### src/rtl/dcache_wt.sv
// dcache_wt: write-through, no-write-allocate, direct-mapped data cache for
// the memory stage. Read hits return data combinationally with no stall.
// Read misses refill the whole line (words 0..3) from backing memory. Every
// store is forwarded to memory, and it is merged into the line only if the
// line hits.
//
// Ports:
//   clk, rst_n        clock, synchronous active-low reset
//   cpu_req/we/addr   pipeline access (held stable while cpu_stall=1)
//   cpu_wdata/be      lane-aligned store data and byte enables
//   cpu_rdata         load word, 0 unless this cycle is a read hit
//   cpu_stall         combinational pipeline freeze
//   mem_req/we/addr   backing-memory request (word-aligned address)
//   mem_wdata/be      store data / byte enables (4'hF on refills)
//   mem_ack/rdata     one-cycle completion, read data valid with ack
module dcache_wt #(
   parameter int LINES = 16,
   parameter int WORDS = 4
) (
   input  logic        clk,
   input  logic        rst_n,
   input  logic        cpu_req,
   input  logic        cpu_we,
   input  logic [31:0] cpu_addr,
   input  logic [31:0] cpu_wdata,
   input  logic [3:0]  cpu_be,
   output logic [31:0] cpu_rdata,
   output logic        cpu_stall,
   output logic        mem_req,
   output logic        mem_we,
   output logic [31:0] mem_addr,
   output logic [31:0] mem_wdata,
   output logic [3:0]  mem_be,
   input  logic        mem_ack,
   input  logic [31:0] mem_rdata
);
   localparam int IW = $clog2(LINES);
   localparam int TW = 28 - IW;

   typedef enum logic [1:0] {IDLE, REFILL, WRITE} state_t;

   state_t            state;
   logic [1:0]        cnt;
   logic [LINES-1:0]  valid;
   logic [TW-1:0]     tags [LINES];
   logic [31:0]       data [LINES][WORDS];

   logic [IW-1:0]     idx;
   logic [TW-1:0]     tag;
   logic [1:0]        word;
   logic              hit;
   logic              unused;

   assign idx    = cpu_addr[3+IW:4];
   assign tag    = cpu_addr[31:4+IW];
   assign word   = cpu_addr[3:2];
   assign hit    = valid[idx] && (tags[idx] == tag);
   assign unused = ^cpu_addr[1:0];

   // Pipeline-facing outputs are combinational on the live request.
   always_comb begin
      cpu_stall = 1'b0;
      cpu_rdata = '0;
      case (state)
         IDLE: begin
            cpu_stall = cpu_req && (cpu_we || !hit);
            if (cpu_req && !cpu_we && hit) cpu_rdata = data[idx][word];
         end
         REFILL:  cpu_stall = 1'b1;
         WRITE:   cpu_stall = !mem_ack;   // released in the ack cycle
         default: cpu_stall = 1'b0;
      endcase
   end

   // Memory-side outputs decode straight from the state register; cpu_addr
   // is frozen by the stall, so the request address stays stable until ack.
   always_comb begin
      mem_req  = 1'b0;
      mem_we   = 1'b0;
      mem_addr = '0;
      mem_be   = '0;
      case (state)
         REFILL: begin
            mem_req  = 1'b1;
            mem_addr = {cpu_addr[31:4], cnt, 2'b00};
            mem_be   = 4'hF;
         end
         WRITE: begin
            mem_req  = 1'b1;
            mem_we   = 1'b1;
            mem_addr = {cpu_addr[31:2], 2'b00};
            mem_be   = cpu_be;
         end
         default: ;
      endcase
   end

   assign mem_wdata = cpu_wdata;

   // Control state: only this part needs reset.
   always_ff @(posedge clk) begin
      if (!rst_n) begin
         state <= IDLE;
         cnt   <= '0;
         valid <= '0;
      end else begin
         case (state)
            IDLE: begin
               if (cpu_req) begin
                  if (cpu_we) begin
                     state <= WRITE;
                  end else if (!hit) begin
                     state <= REFILL;
                     cnt   <= '0;
                  end
               end
            end
            REFILL: begin
               if (mem_ack) begin
                  cnt <= cnt + 2'd1;
                  // valid only rises once all four words are in
                  if (cnt == 2'd3) begin
                     valid[idx] <= 1'b1;
                     state      <= IDLE;
                  end
               end
            end
            WRITE: begin
               if (mem_ack) state <= IDLE;
            end
            default: state <= IDLE;
         endcase
      end
   end

   // Tag and data arrays: no reset, validity alone gates their use. Writes
   // landing on a reset edge are harmless because valid is cleared.
   always_ff @(posedge clk) begin
      if (state == REFILL && mem_ack) begin
         data[idx][cnt] <= mem_rdata;
         if (cnt == 2'd3) tags[idx] <= tag;
      end
      if (state == WRITE && mem_ack && hit) begin
         for (int b = 0; b < 4; b++) begin
            if (cpu_be[b]) data[idx][word][8*b +: 8] <= cpu_wdata[8*b +: 8];
         end
      end
   end
endmodule

### config.mk
export PLATFORM = ihp-sg13g2
export DESIGN_NAME = dcache_wt
export DESIGN_NICKNAME = d
export VERILOG_FILES = /design/src/rtl/dcache_wt.sv
export SDC_FILE = /design/constraint.sdc
export NUM_CORES = 2
export LEC_CHECK = 0
export BUFFER_PORTS_ARGS = -buffer_cell sg13g2_buf_2
export CAP_MARGIN = 20
export CORE_UTILIZATION = 25
export CTS_CLUSTER_SIZE = 4
export DETAILED_ROUTE_END_ITERATION = 8
export PLACE_DENSITY = 0.36
export RECOVER_POWER = 50
export SYNTH_ARGS = -nofsm -noshare
export SYNTH_HDL_FRONTEND = slang
export SYNTH_SLANG_ARGS = --single-unit
export TNS_END_PERCENT = 20
### constraint.sdc
create_clock -name clk -period 8.5 [get_ports clk]
set_input_delay 1.7 -clock clk [delete_from_list [all_inputs] [get_ports clk]]
set_output_delay 1.7 -clock clk [all_outputs]
set_load 0.02 [all_outputs]
==> metrics.md <==
| Metric | Value |
|---|---|
| Die H | 1080 µm |
| Peak VDD IR | between 3 and 4 mV |
| Maxcap violations | 0 |
| Post-synthesis mux area share | 0.135 |
| Part of the cycle the worst path needs | 0.906 |
| PortBufs | 203 |
| Grt ovf | 0 |
| Die W | about 1100 µm |
| Final Max Tran Viols | 0 |
| Via count | around 140k |
| Detailed-route vias per instance | 6.72 |
| Setup violations, final | 0 |
| Synth Instances | 16,200 |
| Hold-fix buffers at CTS | 0 |
| CP Class | input pin to output port |
| Largest family of logic cells by synthesized area | simple AND/OR/NAND/NOR gates |
| Setup TNS | 0 ns |
| Reg-to-reg endpoint | data[8][62] |
| Crit. End Element | output port |
| First-pass GRT wire length | 1,360,000 µm |
| Clk root buf | buf_16 |
| Post-DRT Antenna Nets | 0 |
| Reg-to-reg startpoint | tags[7][3] |
| Initial antenna violation count | 62 |
| Number of global-route vias before repair | about 140k |
| All-layer global routing usage | 0.107 |
| Routed WL | around 1,000,000 µm |
| Worst Hold Class | flop to flop |
| Hold Path Stages | 1 |
| Hold Vio Cnt, Final | 0 |
| Yosys reg bits | 2,452 |
| Launching element type of the critical path | input pin |
| Post-DP HPWL | 786,000 µm |
| Fin crit period | 7.70 ns |
| Layout area overhead | 19.4% |
| Number of I/O pins | 208 |
| Commonest non-fill, non-tap cell in the layout | nand3_1 |
| Most frequent cells in the layout | nand3_1, buf_1, dfrbpq_1, tiehi, nand2_1 |
| Post-synthesis xor/xnor area fraction | 0.00127 |
| RePlAce Congestion | around 0.52 |
| LEAKAGE | between 40,000 and 50,000 nW |
| Hold Path End | tags[7][23] |
| Compound-Gate Fraction of Synth Area | 0.0821 |
| Simple-gate portion of the synthesized area | 0.254 |
| DIE AREA | 1,180,000 µm² |
| Largest net degree at the start of global routing | 17 |
| Share of layout cells above drive strength 1 | 0.0553 |
| RSZ-0062 raised after global routing | false |
| Seq/Total Area, Yosys | 0.436 |
| WP data required | 6.80 ns |
| Final Instance Area | 329,000 µm² |
| Min-delay src | tags[7][23] |
| Row cnt | about 280 |
| CP max FO | 8 |
| Failing checks | fanout limit |
| CTS max path bufs | 5 |
| WL per Instance | between 40 and 50 µm |
| Core area | 1,100,000 µm² |
| F_max | about 0.13 GHz |
| Synth warn | 1 |
| Initial drt markers | a little over 8,000 |
| Pwr Density | 112 nW/µm² |
| Clock slew at reported path FFs | 0.02 ns |
| Placed inst area | 291,000 µm² |
| # H-tree levels | 7 |
| Arrival @ worst endpoint | 6.00 ns |
| Worst Skew | 0.0726 ns |
| Synth cell types | 37 |
| Num CTS Buffers | 810 |
| Worst slew margin | 0.190 |
| Reg2reg path depth | 15 |
| CTS resizes | 0 |
| Worst-Margin Slew | about 2.0 ns |
| TritonCTS clock tree | built |
| R2R setup slack | 3.18 ns |
| Drt drc | 0 |
| Final core utilization | 0.299 |
| Max-fanout violation count | 10 |
| Postcts setup bufs | 0 |
| Synth Cell Area | 275,000 µm² |
| Latest clock arrival within the worst-skew pair | 0.61 ns |
| Tap cells | 0 |
| CTS sink cnt | 2,452 |
| Nets | approximately 20,000 |
| Outcome | finished with violations |
| Syn Area/Cell | 17.0 µm² |
| Starting density of the core | 0.251 |
| Initial DRT Pass Iterations | 5 |
-- worst max path at each step --
| stage | from | depth (start not counted) | slack, ns | end |
|---|---|---|---|---|
| 4_1_cts | cpu_addr[5] | 19 | 1.03 | cpu_rdata[8] |
| 5_1_grt | cpu_addr[4] | 19 | 0.67 | cpu_rdata[8] |
| 3_5_place_dp | cpu_addr[5] | 19 | 1.05 | cpu_rdata[8] |
| 3_3_place_gp | cpu_addr[5] | 19 | 1.07 | cpu_rdata[8] |
| 2_1_floorplan | cpu_addr[4] | 11 | 3.40 | cpu_rdata[2] |
| 6_report | cpu_addr[4] | 19 | 0.80 | cpu_rdata[17] |
-- routing by layer --
metal	global-route usage	routed length, µm	up-vias
Metal5	0.00191	6560	-
Metal4	0.00316	30500	170
Metal3	0.196	499000	3315
Metal2	0.227	467000	65500
Metal1	-	-	67000
-- flip-flops by register name, summed over array words and instances (netlist names) --
register and cells:
data 2048, tags 384, state 2, cnt 2, valid 16
-- through the flow --
step / setup WS (ns) / total power, mW / cells / hold slack, ns
final: 0.799 / 37.0 / 20200 / 0.312
after global routing: 0.670 / 37.8 / 20200 / 0.320
after CTS: 1.03 / 37.0 / 20100 / 0.316
after detailed placement: 1.05 / 17.2 / 19300 / 0.309
after global placement: 1.07 / 17.2 / 19300 / 0.304
after floorplan: 3.40 / 16.6 / 18700 / 0.294
-- where the power goes --
part	switching, mW	internal, mW	total (mW)
Clock	5.52	14.3	19.8
Sequential	0.0866	15.3	15.4
Combinational	1.07	0.697	1.77
Total	6.67	30.2	37.0
-- cell type report --
type,count,area (µm²)
Fill cell,73100,769000
Multi-Input combinational cell,11400,130000
Sequential cell,2452,120000
Clock buffer,837,38000
Timing Repair Buffer,3003,22400
Tie cell,2454,17800
Antenna cell,70,381
Inverter,46,254
-- synth_stat cells --
cell | instances | area share
buf_4 | 214 | 0.011
buf_1 | 1596 | 0.042
nand4_1 | 654 | 0.026
dfrbpq_1 | 2452 | 0.44
nand2_1 | 2178 | 0.057
and4_1 | 4 | 0.00021
or4_1 | 5 | 0.00026
nand2_2 | 1 | 0.000040
nand3b_1 | 3 | 0.00014
mux4_1 | 757 | 0.10
and2_1 | 637 | 0.021
or2_1 | 8 | 0.00026
xor2_1 | 8 | 0.00042
a21o_1 | 10 | 0.00046
buf_2 | 267 | 0.0088
mux2_1 | 460 | 0.030
nand2b_1 | 32 | 0.0011
inv_2 | 2 | 0.000053
a221oi_1 | 11 | 0.00058
nor2_1 | 112 | 0.0030
inv_1 | 44 | 0.00087
nor2b_1 | 1031 | 0.034
xnor2_1 | 16 | 0.00084
tielo | 1 | 0.000026
a22oi_1 | 1548 | 0.061
nor3_1 | 143 | 0.0047
nor4_1 | 21 | 0.00083
nor4_2 | 60 | 0.0047
nand3_1 | 3045 | 0.10
a21oi_1 | 14 | 0.00046
o21ai_1 | 595 | 0.020
tiehi | 1 | 0.000026
buf_16 | 42 | 0.0069
or3_1 | 2 | 0.000092
and3_1 | 1 | 0.000046
buf_8 | 245 | 0.021
nor3_2 | 1 | 0.000059
-- logic make-up after synthesis --
group / count (synthesis)
flops: 2452
other cells: 2
mux: 1217
xor+xnor: 24
simple gates: 7938
buf+inv: 2410
compound gates: 2178
-- worst max-delay path, stage by stage --
cell      delay (ns)
buf_1           0.31
buf_1           0.35
buf_1           0.20
buf_1           0.19
buf_1           0.20
mux2_1          0.15
nor2_1          0.04
nor4_1          0.42
o21ai_1         0.16
a221oi_1        0.18
nand4_1         0.24
or3_1           0.34
nor2_1          0.47
buf_2           0.37
buf_1           0.17
buf_1           0.13
buf_1           0.14
and2_1          0.11
buf_2           0.10
Note: power is estimated with default switching activity, not from simulation.
